--- config.mk ---
export PLATFORM = ihp-sg13g2
export DESIGN_NAME = video_timing_gen
export DESIGN_NICKNAME = d
export VERILOG_FILES = /design/src/rtl/video_timing_gen.sv
export SDC_FILE = /design/constraint.sdc
export NUM_CORES = 1
export LEC_CHECK = 0
export ABC_AREA = 0
export BUFFER_PORTS_ARGS = -buffer_cell sg13g2_buf_2
export CORE_UTILIZATION = 57
export CTS_CLUSTER_DIAMETER = 200
export DETAILED_ROUTE_END_ITERATION = 6
export PLACE_DENSITY = 0.81
export SLEW_MARGIN = 20
export SYNTH_ARGS = -nofsm -noshare
export SYNTH_HDL_FRONTEND = slang
export SYNTH_SLANG_ARGS = --single-unit
--- constraint.sdc ---
create_clock -name clock -period 2.17 [get_ports clock]
set_input_delay 0.217 -clock clock [delete_from_list [all_inputs] [get_ports clock]]
set_output_delay 0.217 -clock clock [all_outputs]
set_load 0.03 [all_outputs]
--- src/rtl/video_timing_gen.sv ---
// video_timing_gen: programmable raster timing generator with a run-time
// selectable test pattern, active-area coordinates and a frame counter.
//
// Ports:
//   clock        pixel clock
//   reset_n      asynchronous active-low reset
//   enable       count enable; low freezes counters, shadows and outputs
//   pattern_sel  0 colorbar, 1 gray ramp, 2 grid, 3 solid
//   solid_color  {R,G,B} colour for the solid pattern
//   hsync/vsync  syncs, active level set by HSYNC_POL / VSYNC_POL
//   de           active-video enable
//   pixel_r/g/b  pattern pixel, zero during blanking
//   hcount/vcount active x/y coordinate, zero during blanking
//   frame_start  one-cycle pulse on the output cycle decoding position (0,0)
//   frame_count  completed-frame counter (wraps 255 -> 0)
//
// Every output is registered one clock after the counter state it decodes.
// Optional feature: define VIDEO_TIMING_GEN_SCROLL_EN to scroll patterns
// 0 and 1 horizontally by one pixel per frame.

module video_timing_gen #(
  parameter int unsigned H_TOTAL    = 800,
  parameter int unsigned H_SYNC     = 96,
  parameter int unsigned H_BACKP    = 48,
  parameter int unsigned H_ACTIVE   = 640,
  parameter int unsigned V_TOTAL    = 525,
  parameter int unsigned V_SYNC     = 2,
  parameter int unsigned V_BACKP    = 33,
  parameter int unsigned V_ACTIVE   = 480,
  parameter int unsigned HSYNC_POL  = 0,
  parameter int unsigned VSYNC_POL  = 0,
  parameter int unsigned COLOR_BITS = 8
) (
  input  logic                      clock,
  input  logic                      reset_n,
  input  logic                      enable,
  input  logic [1:0]                pattern_sel,
  input  logic [3*COLOR_BITS-1:0]   solid_color,
  output logic                      hsync,
  output logic                      vsync,
  output logic                      de,
  output logic [COLOR_BITS-1:0]     pixel_r,
  output logic [COLOR_BITS-1:0]     pixel_g,
  output logic [COLOR_BITS-1:0]     pixel_b,
  output logic [11:0]               hcount,
  output logic [11:0]               vcount,
  output logic                      frame_start,
  output logic [7:0]                frame_count
);

  localparam int unsigned CW = 12;
  localparam int unsigned CB = COLOR_BITS;
  localparam int unsigned PW = 3 * COLOR_BITS;
  localparam int unsigned FW = 8;

  localparam logic [CW-1:0] H_LAST      = CW'(H_TOTAL - 1);
  localparam logic [CW-1:0] V_LAST      = CW'(V_TOTAL - 1);
  localparam logic [CW-1:0] H_SYNC_END  = CW'(H_SYNC);
  localparam logic [CW-1:0] V_SYNC_END  = CW'(V_SYNC);
  localparam logic [CW-1:0] H_ACT_START = CW'(H_SYNC + H_BACKP);
  localparam logic [CW-1:0] H_ACT_END   = CW'(H_SYNC + H_BACKP + H_ACTIVE);
  localparam logic [CW-1:0] V_ACT_START = CW'(V_SYNC + V_BACKP);
  localparam logic [CW-1:0] V_ACT_END   = CW'(V_SYNC + V_BACKP + V_ACTIVE);

  // Bar width; a zero width (H_ACTIVE < 8) makes BARS_END zero so every
  // active pixel falls into the black remainder and the divisor is unused.
  localparam int unsigned   BAR_W    = H_ACTIVE / 8;
  localparam logic [CW-1:0] BAR_DIV  = CW'((BAR_W == 0) ? 1 : BAR_W);
  localparam logic [CW-1:0] BARS_END = CW'(BAR_W * 8);

  localparam logic HS_ON = 1'(HSYNC_POL);
  localparam logic VS_ON = 1'(VSYNC_POL);

  typedef enum logic [1:0] {
    PAT_BAR   = 2'd0,
    PAT_RAMP  = 2'd1,
    PAT_GRID  = 2'd2,
    PAT_SOLID = 2'd3
  } pattern_e;

  // Timing state and frame-boundary shadows
  logic [CW-1:0] hcnt_q, hcnt_d;
  logic [CW-1:0] vcnt_q, vcnt_d;
  logic [FW-1:0] fcnt_q, fcnt_d;
  pattern_e      pat_q, pat_d;
  logic [PW-1:0] solid_q, solid_d;

  // Registered outputs
  logic          hsync_q, hsync_d;
  logic          vsync_q, vsync_d;
  logic          de_q, de_d;
  logic [PW-1:0] pix_q, pix_d;
  logic [CW-1:0] hcount_q, hcount_d;
  logic [CW-1:0] vcount_q, vcount_d;
  logic          fstart_q, fstart_d;
  logic [FW-1:0] fcount_q, fcount_d;

  // Decode of the current counter position
  logic          at_origin_c;
  logic          h_act_c, v_act_c, de_c;
  logic [CW-1:0] x_c, y_c, xs_c;
  logic [2:0]    bar_idx_c;
  logic [2:0]    bar_rgb_c;
  logic [PW-1:0] rgb_c;

  assign at_origin_c = (hcnt_q == '0) && (vcnt_q == '0);
  assign h_act_c     = (hcnt_q >= H_ACT_START) && (hcnt_q < H_ACT_END);
  assign v_act_c     = (vcnt_q >= V_ACT_START) && (vcnt_q < V_ACT_END);
  assign de_c        = h_act_c && v_act_c;
  assign x_c         = hcnt_q - H_ACT_START;
  assign y_c         = vcnt_q - V_ACT_START;

  // Horizontal source coordinate for the colorbar and ramp patterns
`ifdef VIDEO_TIMING_GEN_SCROLL_EN
  localparam int unsigned SW = CW + 1;
  logic [SW-1:0] xsum_c;
  assign xsum_c = SW'(x_c) + SW'(fcnt_q);
  // Single conditional subtract: wraps one screen width only
  assign xs_c   = (xsum_c >= SW'(H_ACTIVE)) ? CW'(xsum_c - SW'(H_ACTIVE))
                                            : CW'(xsum_c);
`else
  assign xs_c = x_c;
`endif

  // Colorbar: white, yellow, cyan, green, magenta, red, blue, black as {R,G,B}
  always_comb begin
    bar_idx_c = 3'(xs_c / BAR_DIV);
    bar_rgb_c = 3'b000;
    case (bar_idx_c)
      3'd0:    bar_rgb_c = 3'b111;
      3'd1:    bar_rgb_c = 3'b110;
      3'd2:    bar_rgb_c = 3'b011;
      3'd3:    bar_rgb_c = 3'b010;
      3'd4:    bar_rgb_c = 3'b101;
      3'd5:    bar_rgb_c = 3'b100;
      3'd6:    bar_rgb_c = 3'b001;
      default: bar_rgb_c = 3'b000;
    endcase
    if (xs_c >= BARS_END) begin
      bar_rgb_c = 3'b000;
    end
  end

  // Pattern pixel from the shadowed selection
  always_comb begin
    rgb_c = '0;
    case (pat_q)
      PAT_BAR:   rgb_c = {{CB{bar_rgb_c[2]}}, {CB{bar_rgb_c[1]}}, {CB{bar_rgb_c[0]}}};
      PAT_RAMP:  rgb_c = {3{CB'(xs_c)}};
      PAT_GRID:  rgb_c = ((x_c[4:0] == 5'd0) || (y_c[4:0] == 5'd0)) ? {PW{1'b1}} : '0;
      PAT_SOLID: rgb_c = solid_q;
      default:   rgb_c = '0;
    endcase
  end

  // Counter and shadow next state
  always_comb begin
    hcnt_d  = hcnt_q;
    vcnt_d  = vcnt_q;
    fcnt_d  = fcnt_q;
    pat_d   = pat_q;
    solid_d = solid_q;
    if (enable) begin
      if (hcnt_q == H_LAST) begin
        hcnt_d = '0;
        if (vcnt_q == V_LAST) begin
          vcnt_d = '0;
          fcnt_d = fcnt_q + FW'(1);
        end else begin
          vcnt_d = vcnt_q + CW'(1);
        end
      end else begin
        hcnt_d = hcnt_q + CW'(1);
      end
      // Pattern changes only land on frame boundaries
      if (at_origin_c) begin
        pat_d   = pattern_e'(pattern_sel);
        solid_d = solid_color;
      end
    end
  end

  // Output next state; everything holds while disabled except frame_start
  always_comb begin
    hsync_d  = hsync_q;
    vsync_d  = vsync_q;
    de_d     = de_q;
    pix_d    = pix_q;
    hcount_d = hcount_q;
    vcount_d = vcount_q;
    fcount_d = fcount_q;
    fstart_d = 1'b0;
    if (enable) begin
      hsync_d  = (hcnt_q < H_SYNC_END) ? HS_ON : ~HS_ON;
      vsync_d  = (vcnt_q < V_SYNC_END) ? VS_ON : ~VS_ON;
      de_d     = de_c;
      pix_d    = de_c ? rgb_c : '0;
      hcount_d = de_c ? x_c : '0;
      vcount_d = de_c ? y_c : '0;
      fstart_d = at_origin_c;
      fcount_d = fcnt_q;
    end
  end

  // State registers
  always_ff @(posedge clock or negedge reset_n) begin
    if (!reset_n) begin
      hcnt_q   <= '0;
      vcnt_q   <= '0;
      fcnt_q   <= '0;
      pat_q    <= PAT_BAR;
      solid_q  <= '0;
      hsync_q  <= ~HS_ON;
      vsync_q  <= ~VS_ON;
      de_q     <= 1'b0;
      pix_q    <= '0;
      hcount_q <= '0;
      vcount_q <= '0;
      fstart_q <= 1'b0;
      fcount_q <= '0;
    end else begin
      hcnt_q   <= hcnt_d;
      vcnt_q   <= vcnt_d;
      fcnt_q   <= fcnt_d;
      pat_q    <= pat_d;
      solid_q  <= solid_d;
      hsync_q  <= hsync_d;
      vsync_q  <= vsync_d;
      de_q     <= de_d;
      pix_q    <= pix_d;
      hcount_q <= hcount_d;
      vcount_q <= vcount_d;
      fstart_q <= fstart_d;
      fcount_q <= fcount_d;
    end
  end

  assign hsync       = hsync_q;
  assign vsync       = vsync_q;
  assign de          = de_q;
  assign pixel_r     = pix_q[PW-1 -: CB];
  assign pixel_g     = pix_q[2*CB-1 -: CB];
  assign pixel_b     = pix_q[CB-1:0];
  assign hcount      = hcount_q;
  assign vcount      = vcount_q;
  assign frame_start = fstart_q;
  assign frame_count = fcount_q;

endmodule

--- ihp-sg13g2_excerpts/config.mk ---
# Some lines of ihp-sg13g2/config.mk
# The design's config.mk overrides what is set with ?=.
export DONT_USE_CELLS += \
sg13g2_lgcp_1 \
sg13g2_sighold \
sg13g2_slgcp_1 \
sg13g2_dfrbp_2
export IO_PLACER_V ?= Metal2
export IO_PLACER_H ?= Metal3
export CORE_MARGIN ?= 17.5
export PLACE_DENSITY ?= 0.65
export MIN_ROUTING_LAYER    ?= Metal2
export MAX_ROUTING_LAYER    ?= Metal5
--- ihp-sg13g2_excerpts/tech.lef ---
# Some lines of ihp-sg13g2/lef/sg13g2_tech.lef
LAYER Metal1
  TYPE ROUTING ;
  DIRECTION HORIZONTAL ;
  PITCH 0.42 ;
  WIDTH 0.16 ;
END Metal1
LAYER Metal2
  TYPE ROUTING ;
  DIRECTION VERTICAL ;
  PITCH 0.48 ;
  WIDTH 0.20 ;
END Metal2
LAYER Metal3
  TYPE ROUTING ;
  DIRECTION HORIZONTAL ;
  PITCH 0.42 ;
  WIDTH 0.20 ;
END Metal3
LAYER Metal4
  TYPE ROUTING ;
  DIRECTION VERTICAL ;
  PITCH 0.48 ;
  WIDTH 0.20 ;
END Metal4
LAYER Metal5
  TYPE ROUTING ;
  DIRECTION HORIZONTAL ;
  PITCH 0.42 ;
  WIDTH 0.20 ;
END Metal5
# Some lines of ihp-sg13g2/lef/sg13g2_stdcell.lef
SITE CoreSite
  CLASS CORE ;
  SIZE 0.48 BY 3.78 ;
END CoreSite
--- ihp-sg13g2_excerpts/setRC.tcl ---
# Some lines of ihp-sg13g2/setRC.tcl
# Resistance in kohm and capacitance in pF, per um of wire. Final timing uses extracted values instead.
set_layer_rc -layer Metal2 -resistance 2.53519E-03 -capacitance 1.69121E-04
set_layer_rc -layer Metal3 -resistance 1.54329E-03 -capacitance 1.82832E-04
set_layer_rc -layer Metal4 -resistance 6.31424E-04 -capacitance 1.66454E-04
set_layer_rc -layer Metal5 -resistance 6.84051E-04 -capacitance 8.57431E-05
set_wire_rc -signal -resistance 2.07259E-03 -capacitance 1.73072E-04
set_wire_rc -clock -resistance 2.48603E-03 -capacitance 1.44812E-04
--- ihp-sg13g2_excerpts/cells.lib ---
/* Parts of the Liberty data used for synthesis and timing (excerpt, values as in the source). It
   holds, for a selection of cell families, the type with the most instances after synthesis of run
   1. Some cells of the worst setup path after layout of run 1 are included. Some of that path's
   arcs have their delay table, with only the index points near the path's slews and loads. Where
   several tables fit an arc's edges, the slowest sets its delay; tables that set no delay on this
   path are left out. Further tables are examples, with their first few index points only. Other
   cells, attributes and tables are omitted. */
/* ihp-sg13g2/lib/sg13g2_stdcell_typ_1p20V_25C.lib */
library (sg13g2_stdcell_typ_1p20V_25C) {
  delay_model : table_lookup;
  capacitive_load_unit (1,pf);
  leakage_power_unit : "1pW";
  time_unit : "1ns";
  voltage_unit : "1V";
  nom_temperature : 25;
  nom_voltage : 1.2;
  operating_conditions (sg13g2_stdcell_typ_1p20V_25C) {
    process : 1;
    temperature : 25;
    voltage : 1.2;
  }
  lu_table_template (TIMING_DELAY_7x7ds1) {
    variable_1 : input_net_transition;
    variable_2 : total_output_net_capacitance;
  }
  power_lut_template (passive_POWER_7x1ds1) {
    variable_1 : input_transition_time;
  }
  cell (sg13g2_a22oi_1) {
    area : 10.8486;
    pin (Y) {
      direction : "output";
      function : "!((A1*A2)+(B1*B2))";
      max_capacitance : 0.3;
      timing () {
        related_pin : "A2";
        timing_sense : negative_unate;
        timing_type : combinational;
        when : "(A1 * B1)";
        cell_fall (TIMING_DELAY_7x7ds1) {
          index_1 ("0.0186, 0.0966, 0.174");
          index_2 ("0.001, 0.0234");
          values ( \
            "0.0483823, 0.143352", \
            "0.0785711, 0.180684", \
            "0.0991092, 0.213344" \
          );
        }
      }
    }
    pin (A1) {
      direction : "input";
      capacitance : 0.00310361;
    }
    pin (A2) {
      direction : "input";
      capacitance : 0.00309569;
    }
    pin (B1) {
      direction : "input";
      capacitance : 0.00303787;
    }
    pin (B2) {
      direction : "input";
      capacitance : 0.00301539;
    }
  }
  cell (sg13g2_and4_1) {
    area : 14.5152;
    pin (X) {
      direction : "output";
      function : "(A*B*C*D)";
      max_capacitance : 0.3;
      timing () {
        related_pin : "B";
        timing_sense : positive_unate;
        timing_type : combinational;
        cell_rise (TIMING_DELAY_7x7ds1) {
          index_1 ("0.174, 0.3294");
          index_2 ("0.0234, 0.039, 0.0648");
          values ( \
            "0.26552, 0.311143, 0.383898", \
            "0.304998, 0.350972, 0.42413" \
          );
        }
      }
    }
    pin (A) {
      direction : "input";
      capacitance : 0.00236977;
    }
    pin (B) {
      direction : "input";
      capacitance : 0.00249579;
    }
    pin (C) {
      direction : "input";
      capacitance : 0.00249119;
    }
    pin (D) {
      direction : "input";
      capacitance : 0.00249915;
    }
  }
  cell (sg13g2_buf_2) {
    area : 9.072;
    pin (X) {
      direction : "output";
      function : "A";
      max_capacitance : 0.6;
      timing () {
        related_pin : "A";
        timing_sense : positive_unate;
        timing_type : combinational;
        cell_fall (TIMING_DELAY_7x7ds1) {
          index_1 ("0.0966, 0.174");
          index_2 ("0.001, 0.0468, 0.078");
          values ( \
            "0.0973287, 0.160149, 0.195372", \
            "0.121182, 0.185907, 0.221283" \
          );
        }
      }
    }
    pin (A) {
      direction : "input";
      capacitance : 0.00261926;
    }
  }
  cell (sg13g2_dfrbpq_1) {
    area : 48.9888;
    cell_leakage_power : 510.516;
    pin (Q) {
      direction : "output";
      function : "IQ";
      max_capacitance : 0.3;
      timing () {
        related_pin : "CLK";
        timing_sense : non_unate;
        timing_type : rising_edge;
        cell_fall (TIMING_DELAY_7x7ds1) {
          index_1 ("0.0186, 0.0966, 0.174");
          index_2 ("0.0234, 0.039");
          values ( \
            "0.209118, 0.243731", \
            "0.246853, 0.281603", \
            "0.272107, 0.306819" \
          );
        }
      }
    }
    pin (CLK) {
      direction : "input";
      capacitance : 0.00276968;
      internal_power () {
        rise_power (passive_POWER_7x1ds1) {
          index_1 ("0.0186, 0.0966, 0.174");
          values ( \
            "0.0110468, 0.0106605, 0.0106869" \
          );
        }
      }
    }
    pin (D) {
      direction : "input";
      capacitance : 0.00141962;
    }
    pin (RESET_B) {
      direction : "input";
      capacitance : 0.00508666;
    }
    ff (IQ,IQN) {
      clear : "RESET_B'";
      clocked_on : "CLK";
      next_state : "D";
    }
  }
  cell (sg13g2_mux2_1) {
    area : 18.144;
    cell_leakage_power : 246.339;
    pin (X) {
      direction : "output";
      function : "(!S*A0)+(S*A1)";
      max_capacitance : 0.3;
    }
    pin (A0) {
      direction : "input";
      capacitance : 0.00278055;
    }
    pin (A1) {
      direction : "input";
      capacitance : 0.00288461;
    }
    pin (S) {
      direction : "input";
      capacitance : 0.00505031;
    }
  }
  cell (sg13g2_nand2_1) {
    area : 7.2576;
    cell_leakage_power : 81.2456;
    pin (Y) {
      direction : "output";
      function : "!(A*B)";
      max_capacitance : 0.3;
    }
    pin (A) {
      direction : "input";
      capacitance : 0.00288593;
    }
    pin (B) {
      direction : "input";
      capacitance : 0.00297812;
    }
  }
  cell (sg13g2_nor2_1) {
    area : 7.2576;
    cell_leakage_power : 82.9235;
    pin (Y) {
      direction : "output";
      function : "!(A+B)";
      max_capacitance : 0.3;
    }
    pin (A) {
      direction : "input";
      capacitance : 0.00304068;
    }
    pin (B) {
      direction : "input";
      capacitance : 0.00291906;
    }
  }
  cell (sg13g2_nor3_1) {
    area : 9.072;
    pin (Y) {
      direction : "output";
      function : "!(A+B+C)";
      max_capacitance : 0.3;
      timing () {
        related_pin : "A";
        timing_sense : negative_unate;
        timing_type : combinational;
        cell_rise (TIMING_DELAY_7x7ds1) {
          index_1 ("0.0186, 0.0966, 0.174, 0.3294");
          index_2 ("0.001, 0.0234");
          values ( \
            "0.0767666, 0.275602", \
            "0.10234, 0.302984", \
            "0.117871, 0.324683", \
            "0.138629, 0.36402" \
          );
        }
      }
    }
    pin (A) {
      direction : "input";
      capacitance : 0.00301098;
    }
    pin (B) {
      direction : "input";
      capacitance : 0.00302226;
    }
    pin (C) {
      direction : "input";
      capacitance : 0.00289876;
    }
  }
  cell (sg13g2_o21ai_1) {
    area : 9.072;
    cell_leakage_power : 126.64;
    pin (Y) {
      direction : "output";
      function : "!((A1+A2)*B1)";
      max_capacitance : 0.3;
      timing () {
        related_pin : "A2";
        timing_sense : negative_unate;
        timing_type : combinational;
        cell_rise (TIMING_DELAY_7x7ds1) {
          index_1 ("0.0186, 0.0966, 0.174");
          index_2 ("0.001, 0.0234, 0.039");
          values ( \
            "0.0584838, 0.216364, 0.323736", \
            "0.0878974, 0.251992, 0.359716", \
            "0.108542, 0.286795, 0.394957" \
          );
        }
      }
    }
    pin (A1) {
      direction : "input";
      capacitance : 0.00337155;
    }
    pin (A2) {
      direction : "input";
      capacitance : 0.0033406;
    }
    pin (B1) {
      direction : "input";
      capacitance : 0.00320963;
    }
  }
  cell (sg13g2_or2_1) {
    area : 9.072;
    pin (X) {
      direction : "output";
      function : "(A+B)";
      max_capacitance : 0.3;
      timing () {
        related_pin : "A";
        timing_sense : positive_unate;
        timing_type : combinational;
        cell_rise (TIMING_DELAY_7x7ds1) {
          index_1 ("0.0966, 0.174");
          index_2 ("0.001, 0.0234, 0.039");
          values ( \
            "0.0935304, 0.160028, 0.203514", \
            "0.117497, 0.184864, 0.228309" \
          );
        }
      }
    }
    pin (A) {
      direction : "input";
      capacitance : 0.00246875;
    }
    pin (B) {
      direction : "input";
      capacitance : 0.00229712;
    }
  }
}
==> Cells and area after synthesis of run 1, for the excerpt's cell types <==
{ "synth_cell_usage": {"columns": ["cell_type", "count", "area_um2"], "rows": [
  ["dfrbpq_1", 113, 5535.7],
  ["nand2_1", 71, 515.3],
  ["o21ai_1", 61, 553.4],
  ["mux2_1", 36, 653.2],
  ["nor2_1", 34, 246.8],
  ["nor3_1", 25, 226.8],
  ["a22oi_1", 15, 162.7],
  ["buf_2", 12, 108.9],
  ["or2_1", 6, 54.4],
  ["and4_1", 5, 72.6],
  ["types not in the excerpt (26)", 269, 3224.2],
  ["all cells", 647, 11353.9]
]} }

==> Worst setup path after layout of run 1, arc by arc <==
Loads are pin plus wire capacitance. Wire resistance can move a delay away from a plain table lookup.
{ "layout_launch": {"kind": "reg-to-reg", "launch_clock_arrival_ns": 0.3550} }
{ "layout_arcs": {"columns": ["cell_type", "arc", "edge_in_out", "input_wire_delay_ns", "input_slew_ns", "fanout", "load_pF", "cell_delay_ns", "out_arrival_ns"], "rows": [
  ["dfrbpq_1", "CLK -> Q", "rise -> fall", 0.0000, 0.0234, 8, 0.0343, 0.2354, 0.5903],
  ["buf_2", "A -> X", "fall -> fall", 0.0004, 0.1103, 7, 0.0363, 0.1500, 0.7407],
  ["nor4_2", "A -> Y", "fall -> rise", 0.0003, 0.0690, 6, 0.0271, 0.2845, 1.0255],
  ["nor2_1", "B -> Y", "rise -> fall", 0.0002, 0.2791, 1, 0.0047, 0.0848, 1.1106],
  ["o21ai_1", "A2 -> Y", "fall -> rise", 0.0000, 0.0630, 3, 0.0158, 0.1820, 1.2926],
  ["and4_1", "B -> X", "rise -> rise", 0.0003, 0.1867, 6, 0.0306, 0.2893, 1.5823],
  ["or2_1", "A -> X", "rise -> rise", 0.0007, 0.1426, 1, 0.0046, 0.1186, 1.7016],
  ["a22oi_1", "A2 -> Y", "rise -> fall", 0.0000, 0.0328, 2, 0.0111, 0.0972, 1.7989],
  ["buf_1", "A -> X", "fall -> fall", 0.0001, 0.1021, 8, 0.0413, 0.1832, 1.9823],
  ["nor3_1", "A -> Y", "fall -> rise", 0.0004, 0.1328, 1, 0.0091, 0.1829, 2.1656],
  ["o21ai_1", "A2 -> Y", "rise -> fall", 0.0001, 0.1535, 1, 0.0086, 0.1121, 2.2779]
]} }
{ "layout_capture": {"arrival_ns": 2.2780, "required_ns": 2.4020, "setup_slack_ns": 0.1240} }

==> results.yml, run 1 <==
run_status:
  status: "complete, but fails checks"
  violations: "max-fanout violations"
clocking:
  cts-htree-levels: 5
  numCtsBuffers: 49
  insertion_delay_ps: 370
  ctsLongestPathBuffers: 3
  cts_resized: 0
  path_clk_slew_ps: 30
  cts_sinks: 113
  cts_tree: "built"
  cts_hold_buf: 0
  cts_root_buf: "buf_8"
timing:
  period_needed_ps: 2050
  finalCritPeriodShare_pct: 94.3
  slew_viol_final: 0
  slew_headroom_pct: 85.4
  whs_ps: 43.9
  setup_viol: 0
  tns_ps: 0
  skew_ps: 16.0
  layout_setup_ws_ps: 124
  hold_viol: 0
  rsz0062_at_grt: "false"
  fmax_mhz: 489
  worst_slew_pin_slew_ps: 365
  drv_fanout: 1
synthesis:
  synth_area_leaders: "dfrbpq_1 (49%), mux2_1 (5.8%), o21ai_1 (4.9%), nand2_1 (4.5%), xnor2_1 (3.8%)"
  synth_cells: 647
  yosysTopAreaCell: "dfrbpq_1"
  synth_area_per_cell_um2: 17.5
  ys_ff_latch: 113
  synth.distinct_cells: 36
  synth.most_common_cell: "dfrbpq_1"
  synth_common_cells: "dfrbpq_1 (113), nand2_1 (71), o21ai_1 (61)"
  synth_top_cell_area_share_pct: 48.8
  syn_area_um2: 11400
  synthFlopType: "dfrbpq_1"
  synth_warnings: 1
  synth_seq_area_share_pct: 48.8
finish:
  layout-area-overhead-vs-synth_pct: 17.3
  drive_gt1_share_pct: 18.5
  fin_nets: 827
  diodes: 0
  post-route-cell-area_um2: 13300
  fin_cells: 811
drt:
  routed_wirelength_um: 23000
  vias_per_cell: 6.58
  ant_nets: 0
  wl_per_cell_um: 28.4
  drtIter0Drc: 382
  drt_pass1_iterations: 5
  route.detailed.drc: 0
  vias: 5338
placed_design:
  post-place-cells: 744
  gp_congestion: 0.532
  dp_slack_ps: 154
  placed_cell_area_um2: 11700
  place_hpwl_um: 16900
  io_buffers: 83
die:
  die_area_um2: 31000
  pin_count: 89
  rows: 36
  core_region_area_um2: 19100
  die_x_um: 176
  nWellTaps: 0
  initial_utilization_pct: 59.3
  fp.dieH_um: 176
worst_setup_path:
  cp-start-kind: "register"
  cpMaxStageDelayCell: "and4_1"
  crit_path_end_kind: "register"
  path_common_cell: "o21ai_1"
  critPathMaxStageDelay_ps: 290
  path_cells: "buf_2 > nor4_2 > nor2_1 > o21ai_1 > and4_1 > or2_1 > a22oi_1 > buf_1 > nor3_1 > o21ai_1"
  path_max_fanout: 8
  arrival_ps: 2280
  worst-setup-path-type: "register to register"
  worstPathRequired_ps: 2400
  path_delay_family: "simple AND/OR/NAND/NOR gates"
  crit_buf_inv: 2
job:
  cap_violations: 0
global_routing:
  grt_pass1_vias: 5238
  grt_usage_pct: 9.98
  antenna_found_initial: 0
  grt_overflow_total: 0
  grt_pass1_wl_um: 35600
  grt_max_degree: 17
power_and_ir_drop:
  p_sw_mw: 1.38
  seqPwrFrac_pct: 44.1
  netSwitchingFraction_pct: 20.6
  p_per_area_nw_per_um2: 503
  leakagePower_nw: 475
  ir_drop_mv: 8.25
  p_comb_share_pct: 10.1
  power_frac_clock_pct: 45.7
  intPower_mw: 5.33
hold_path:
  hp-class: "input port to register"
cell families after synthesis:
family,Yosys count,share of synthesized area (%)
flops,113,48.8
buf+inv,81,9.40
mux,36,5.75
xor+xnor,38,4.86
simple gates,251,19.9
compound gates,127,11.2
other cells,1,0.0639
path summary, 6_finish.rpt:
check                                from    endpoint  slack, ps  cells after the start
max reg2reg                     hcnt_q[6]   pix_q[17]        120                     10
max in group asynchronous         reset_n   hcount[1]       1310                      4
min in group asynchronous         reset_n   vcount[5]        100                      1
min                        solid_color[5]  solid_q[5]         40                      2
max                             hcnt_q[6]   pix_q[17]        120                     10
min reg2reg                     fcnt_q[7]   fcnt_q[7]        280                      1
layout make-up:
cell class	count	area, µm²
clock buffers	49	1500
fillers	824	5820
clock inverters	15	81.6
repair buffers	160	1320
flip-flops and latches	113	5540
tie cells	5	36.3
multi-input cells	452	4740
inverters	17	98.0
layer usage:
metal   track usage [%]  wire length (µm)
Metal5                0                50
Metal4           0.0437              1220
Metal3             14.3              9440
Metal2             27.0             12300
registers in the layout, indices dropped and copies added (netlist names):
name and count:
solid_q 24, hcount 10, de 1, vsync 1, hsync 1, frame_start 1, vcount 9, pat_q 2
vcnt_q 12, frame_count 8, hcnt_q 12, fcnt_q 8, pix_q 24
per-stage QoR:
step | power, mW | util [%]
after floorplan | 3.63 | -
after global placement | 3.60 | 61.2
after detailed placement | 3.62 | 61.2
after CTS | 6.67 | 69.5
after global routing | 6.89 | 69.6
final | 6.70 | 69.6
timing repair:
| item | 4_1_cts | 5_1_grt |
|---|---|---|
| endpoints found under the setup margin | 0 | 16 |
| endpoints found under the hold margin | 0 | 0 |
| setup buffers | 0 | 3 |
power by group through the flow:
stage	Clock (mW)	Sequential (mW)	Combinational, mW
2_1_floorplan	0	2.95	0.673
3_3_place_gp	0	2.98	0.622
3_5_place_dp	0	2.98	0.638
4_1_cts	3.07	2.96	0.648
5_1_grt	3.19	2.97	0.731
6_report	3.07	2.96	0.680
cell usage in the layout, fill, tap and decap left out, types with 6 or more instances in the layout:
cell type and n:
a221oi_1 8, nor3_1 25, a22oi_1 15, o21ai_1 61
buf_16 16, xor2_1 8, a21oi_1 30, mux2_1 36
xnor2_1 30, nor2_1 34, and2_1 23, nor4_1 6
nand2_1 71, buf_8 33, nand4_1 11, buf_1 73
dfrbpq_1 113, nand2b_1 9, nand3_1 17, buf_2 87
nor2b_1 23, or2_1 6, a21o_1 9, inv_1 29
No activity file was read; power rests on OpenSTA's default activity.
==> run 2, diff against run 1 <==
- CORE_ASPECT_RATIO: not set -> 0.9
==> run 2 against run 1 <==
Effect of this change: the run still ends with max-fanout violations unresolved; global-route usage fell by 0.18 points; clock power barely moved; non-clock buffer count fell by 3; combinational power rose by 3.1%; wire length fell by 1.9%; sequential cell count did not move; core utilization fell by 1.7 points; first-iteration DRC count fell by 19%; worst hold slack improved by 3.0 ps; critical endpoint is now pix_q[16]; highest routed layer unchanged.
==> results.yml, run 2 (same netlist as run 1, synthesis figures left out) <==
global_routing:
  grt_usage_pct: 9.80
  grt_max_degree: 17
  antenna_found_initial: 0
  grt_overflow_total: 0
  grt_pass1_wl_um: 35400
  grt_pass1_vias: 5298
die:
  die_area_um2: 31000
  pin_count: 89
  nWellTaps: 0
  fp.dieH_um: 169
  initial_utilization_pct: 57.9
  rows: 35
  core_region_area_um2: 19600
  die_x_um: 184
timing:
  skew_ps: 9.10
  fmax_mhz: 475
  whs_ps: 46.9
  tns_ps: 0
  setup_viol: 0
  slew_viol_final: 0
  hold_viol: 0
  worst_slew_pin_slew_ps: 411
  slew_headroom_pct: 83.6
  drv_fanout: 1
  finalCritPeriodShare_pct: 97.0
  period_needed_ps: 2110
power_and_ir_drop:
  report.power.total_mw: 6.74
  ir_drop_mv: 6.21
  leakagePower_nw: 505
  p_per_area_nw_per_um2: 506
placed_design:
  io_buffers: 83
  placed_cell_area_um2: 11700
  gp_congestion: 0.514
  place_hpwl_um: 16400
worst_setup_path:
  path_max_fanout: 8
  worst-setup-path-type: "register to register"
  worstPathRequired_ps: 2400
  critPathMaxStageDelay_ps: 300
  arrival_ps: 2340
  cp-startpoint: "hcnt_q[7]"
  crit_path_end_kind: "register"
  reg2reg_from: "hcnt_q[7]"
  path_common_cell: "buf_1"
  cpMaxStageDelayCell: "and4_1"
  path_cells: "buf_1 > nor3_2 > and2_1 > a221oi_1 > and4_1 > or2_1 > a22oi_1 > buf_1 > nor3_1 > o21ai_1"
  cp-start-kind: "register"
finish:
  finalCoreUtilization_pct: 67.9
  seq_area_um2: 5540
  final_common_cell: "dfrbpq_1"
  layout-area-overhead-vs-synth_pct: 17.4
  fin_nets: 824
  diodes: 0
  nFillCells: 853
  multi_input_area_um2: 4740
  post-route-cell-area_um2: 13300
  drive_gt1_share_pct: 19.1
  top_regs: "pix_q x24, solid_q x24"
  layout_common_cells: "dfrbpq_1 (113), buf_2 (89), nand2_1 (71)"
hold_path:
  hp-class: "input port to register"
  hp-start: "solid_color[14]"
clocking:
  cts_sinks: 113
  cts_root_buf: "buf_8"
  ctsLongestPathBuffers: 3
  insertion_delay_ps: 360
  cts_hold_buf: 0
  cts_tree: "built"
  path_clk_slew_ps: 20
  numCtsBuffers: 49
  cts-htree-levels: 5
drt:
  drt_pass1_iterations: 5
  ant_nets: 0
  route.detailed.drc: 0
  wl_per_cell_um: 27.9
  vias: 5275
  drtIter0Drc: 308
  routed_wirelength_um: 22600
  vias_per_cell: 6.53
run_status:
  violations: "max-fanout violations"
  status: "complete, but fails checks"
job:
  cap_violations: 0
run 2: timing repair:
item,in CTS,in global routing
endpoints found under the hold margin,0,0
setup endpoints to repair,0,9
setup buffers,0,3
gates resized for setup,0,0
run 2: cell type report:
class	count	share of cell area (%)
Timing Repair Buffer	157	9.94
Inverter	17	0.735
Clock inverter	15	0.613
Sequential cell	113	41.5
Multi-Input combinational cell	452	35.6
Tie cell	5	0.272
Clock buffer	49	11.3
run 2: per-layer routing:
layer | vias up | wire, µm | global-route usage (%)
Metal5 | - | 38 | 0
Metal3 | 211 | 9590 | 14.8
Metal1 | 2612 | - | -
Metal4 | 6 | 1100 | 0.0290
Metal2 | 2446 | 11900 | 25.5
run 2: power by group:
| group | internal, mW | total (mW) | switching (mW) |
|---|---|---|---|
| sequential | 2.90 | 2.96 | 0.0597 |
| combinational | 0.238 | 0.701 | 0.463 |
| clock | 2.20 | 3.08 | 0.875 |
run 2: worst paths after layout:
kind | endpoint | slack, ps | cells after the start
hold reg to reg | fcnt_q[7] | 280 | 1
setup / recovery | pix_q[16] | 60 | 10
max in group asynchronous | frame_count[7] | 1420 | 4
min in group asynchronous | solid_q[8] | 80 | 1
hold / removal | solid_q[14] | 50 | 2
setup reg to reg | pix_q[16] | 60 | 10
run 2: worst max-delay path: cells and delay by family, from the launching register on:
kind	cells	cell delay (ps)
compound gates	3	450
simple gates	5	850
buf+inv	2	410
flops	1	270
run 2: metrics by stage:
step	setup WS, ps	instances
2_1_floorplan	489	651
3_3_place_gp	280	741
3_5_place_dp	179	741
4_1_cts	139	805
5_1_grt	-30.8	808
6_report	64.5	808
==> run 3, diff against run 2 <==
==> constraint.sdc (replaced) <==
create_clock -name clock -period 2.17 [get_ports clock]
set_input_delay 0.434 -clock clock [delete_from_list [all_inputs] [get_ports clock]]
set_output_delay 0.434 -clock clock [all_outputs]
set_load 0.03 [all_outputs]
==> run 3 against run 2 <==
Effect of this change: the flow still finishes with violations (max-fanout violations); critical path type unchanged; sequential cell count is the same; critical endpoint is now pix_q[18]; count of clock-buffer cells in the layout is the same; sequential share of layout area shrank 0.10 points; worst hold slack gained 210 ps; first-iteration DRC count shrank 4.2%; design area grew 0.24%.
==> results.yml, run 3 (same netlist as run 1, synthesis figures left out) <==
global_routing:
  grt_usage_pct: 9.88
  antenna_found_initial: 0
  grt_pass1_wl_um: 35800
  grt_max_degree: 17
  grt_pass1_vias: 5401
  grt_overflow_total: 0
die:
  nWellTaps: 0
  rows: 35
  pin_count: 89
  fp.dieH_um: 169
  initial_utilization_pct: 57.9
  core_region_area_um2: 19600
  die_area_um2: 31000
  die_x_um: 184
timing:
  drv_fanout: 1
  slew_headroom_pct: 84.3
  worst_slew_pin_slew_ps: 395
  hold_viol: 0
  period_needed_ps: 2050
  slew_viol_final: 0
  tns_ps: 0
  skew_ps: 8.58
  finalCritPeriodShare_pct: 94.5
  setup_viol: 0
  fmax_mhz: 488
drt:
  ant_nets: 0
  route.detailed.drc: 0
  wl_per_cell_um: 27.8
  drt_pass1_iterations: 4
  vias_per_cell: 6.57
  vias: 5344
  drtIter0Drc: 295
  routed_wirelength_um: 22600
finish:
  post-route-cell-area_um2: 13400
  nFillCells: 872
  fin_nets: 829
  fin_cells: 813
  top_regs: "pix_q x24, solid_q x24"
  final_common_cell: "dfrbpq_1"
  diodes: 0
  layout_common_cells: "dfrbpq_1 (113), buf_2 (88), nand2_1 (71), buf_1 (71), o21ai_1 (61)"
  drive_gt1_share_pct: 18.9
  layout-area-overhead-vs-synth_pct: 17.6
clocking:
  cts_tree: "built"
  postCtsSetupRepairBufs: 0
  cts_resized: 0
  cts_hold_buf: 0
  cts_root_buf: "buf_8"
  numCtsBuffers: 49
  insertion_delay_ps: 360
  ctsLongestPathBuffers: 3
  path_clk_slew_ps: 20
  cts-htree-levels: 5
  cts_sinks: 113
power_and_ir_drop:
  p_per_area_nw_per_um2: 505
  ir_drop_mv: 12.4
  leakagePower_nw: 497
worst_setup_path:
  worstPathRequired_ps: 2410
  reg2reg_from: "hcnt_q[6]"
  reg2reg_slack_ps: 120
  arrival_ps: 2290
  r2r_end: "pix_q[18]"
  reg2reg_depth: 10
  crit_path_end_kind: "register"
  worst-setup-path-type: "register to register"
  path_max_fanout: 8
  cp-start-kind: "register"
run_status:
  status: "complete, but fails checks"
  violations: "max-fanout violations"
placed_design:
  io_buffers: 83
  placed_cell_area_um2: 11700
  place_hpwl_um: 16500
  gp_congestion: 0.511
  post-place-cells: 744
hold_path:
  holdPathStages: 2
  hp-start: "solid_color[0]"
  hold_path_end: "solid_q[0]"
  hp-class: "input port to register"
job:
  cap_violations: 0
==> run 3: cell types whose count changed in the layout (fill, tap and decap cells not counted) <==
cell	before	now
buf_1	66	71
buf_2	89	88
buf_4	1	3
buf_8	34	33
==> run 3: worst max-delay path by stage <==
| stage | startpoint | end | slack [ps] | cells past startpoint |
|---|---|---|---|---|
| CTS | hcnt_q[6] | pix_q[3] | 90 | 9 |
| global placement | hcnt_q[6] | pix_q[7] | 250 | 10 |
| global route | hcnt_q[6] | pix_q[7] | -10 | 10 |
| floorplan | enable | vcnt_q[11] | 290 | 12 |
| finish | hcnt_q[6] | pix_q[18] | 120 | 10 |
| detailed placement | hcnt_q[6] | pix_q[3] | 110 | 9 |
==> run 3: stage by stage <==
stage | setup slack, ps | utilization (%) | total power, mW | hold WS [ps]
after global placement | 248 | 59.8 | 3.59 | 271
final | 119 | 68.1 | 6.74 | 256
after detailed placement | 109 | 59.8 | 3.61 | 276
after floorplan | 294 | - | 3.63 | 260
after CTS | 86.3 | 67.8 | 6.68 | 243
after global routing | -9.58 | 68.1 | 6.93 | 230
==> run 3: critical path, cell delays in order (launching register included) <==
cell,delay (ps)
dfrbpq_1,230
buf_1,180
nor3_2,280
xnor2_1,270
o21ai_1,180
a21oi_2,90
a221oi_1,130
a22oi_1,130
buf_1,180
nor3_1,170
o21ai_1,90
==> run 3: layer usage <==
metal / share of wire (%) / wire (µm) / GRT usage (%)
Metal5: 0.12 / 27 / 0
Metal4: 4.9 / 1120 / 0.0725
Metal3: 43 / 9740 / 15.0
Metal2: 52 / 11700 / 25.7
==> run 3: final cells by class <==
cell class,instances,area (µm²),share of cell area (%)
flip-flops and latches,113,5540,41.4
multi-input cells,452,4740,35.5
clock buffers,49,1500,11.3
repair buffers,162,1360,10.2
inverters,17,98.0,0.733
clock inverters,15,81.6,0.611
tie cells,5,36.3,0.272
==> run 3: where the power goes <==
part | internal (mW) | switching (mW)
registers | 2.90 | 0.0654
clock network | 2.20 | 0.879
logic | 0.241 | 0.455
total | 5.34 | 1.40
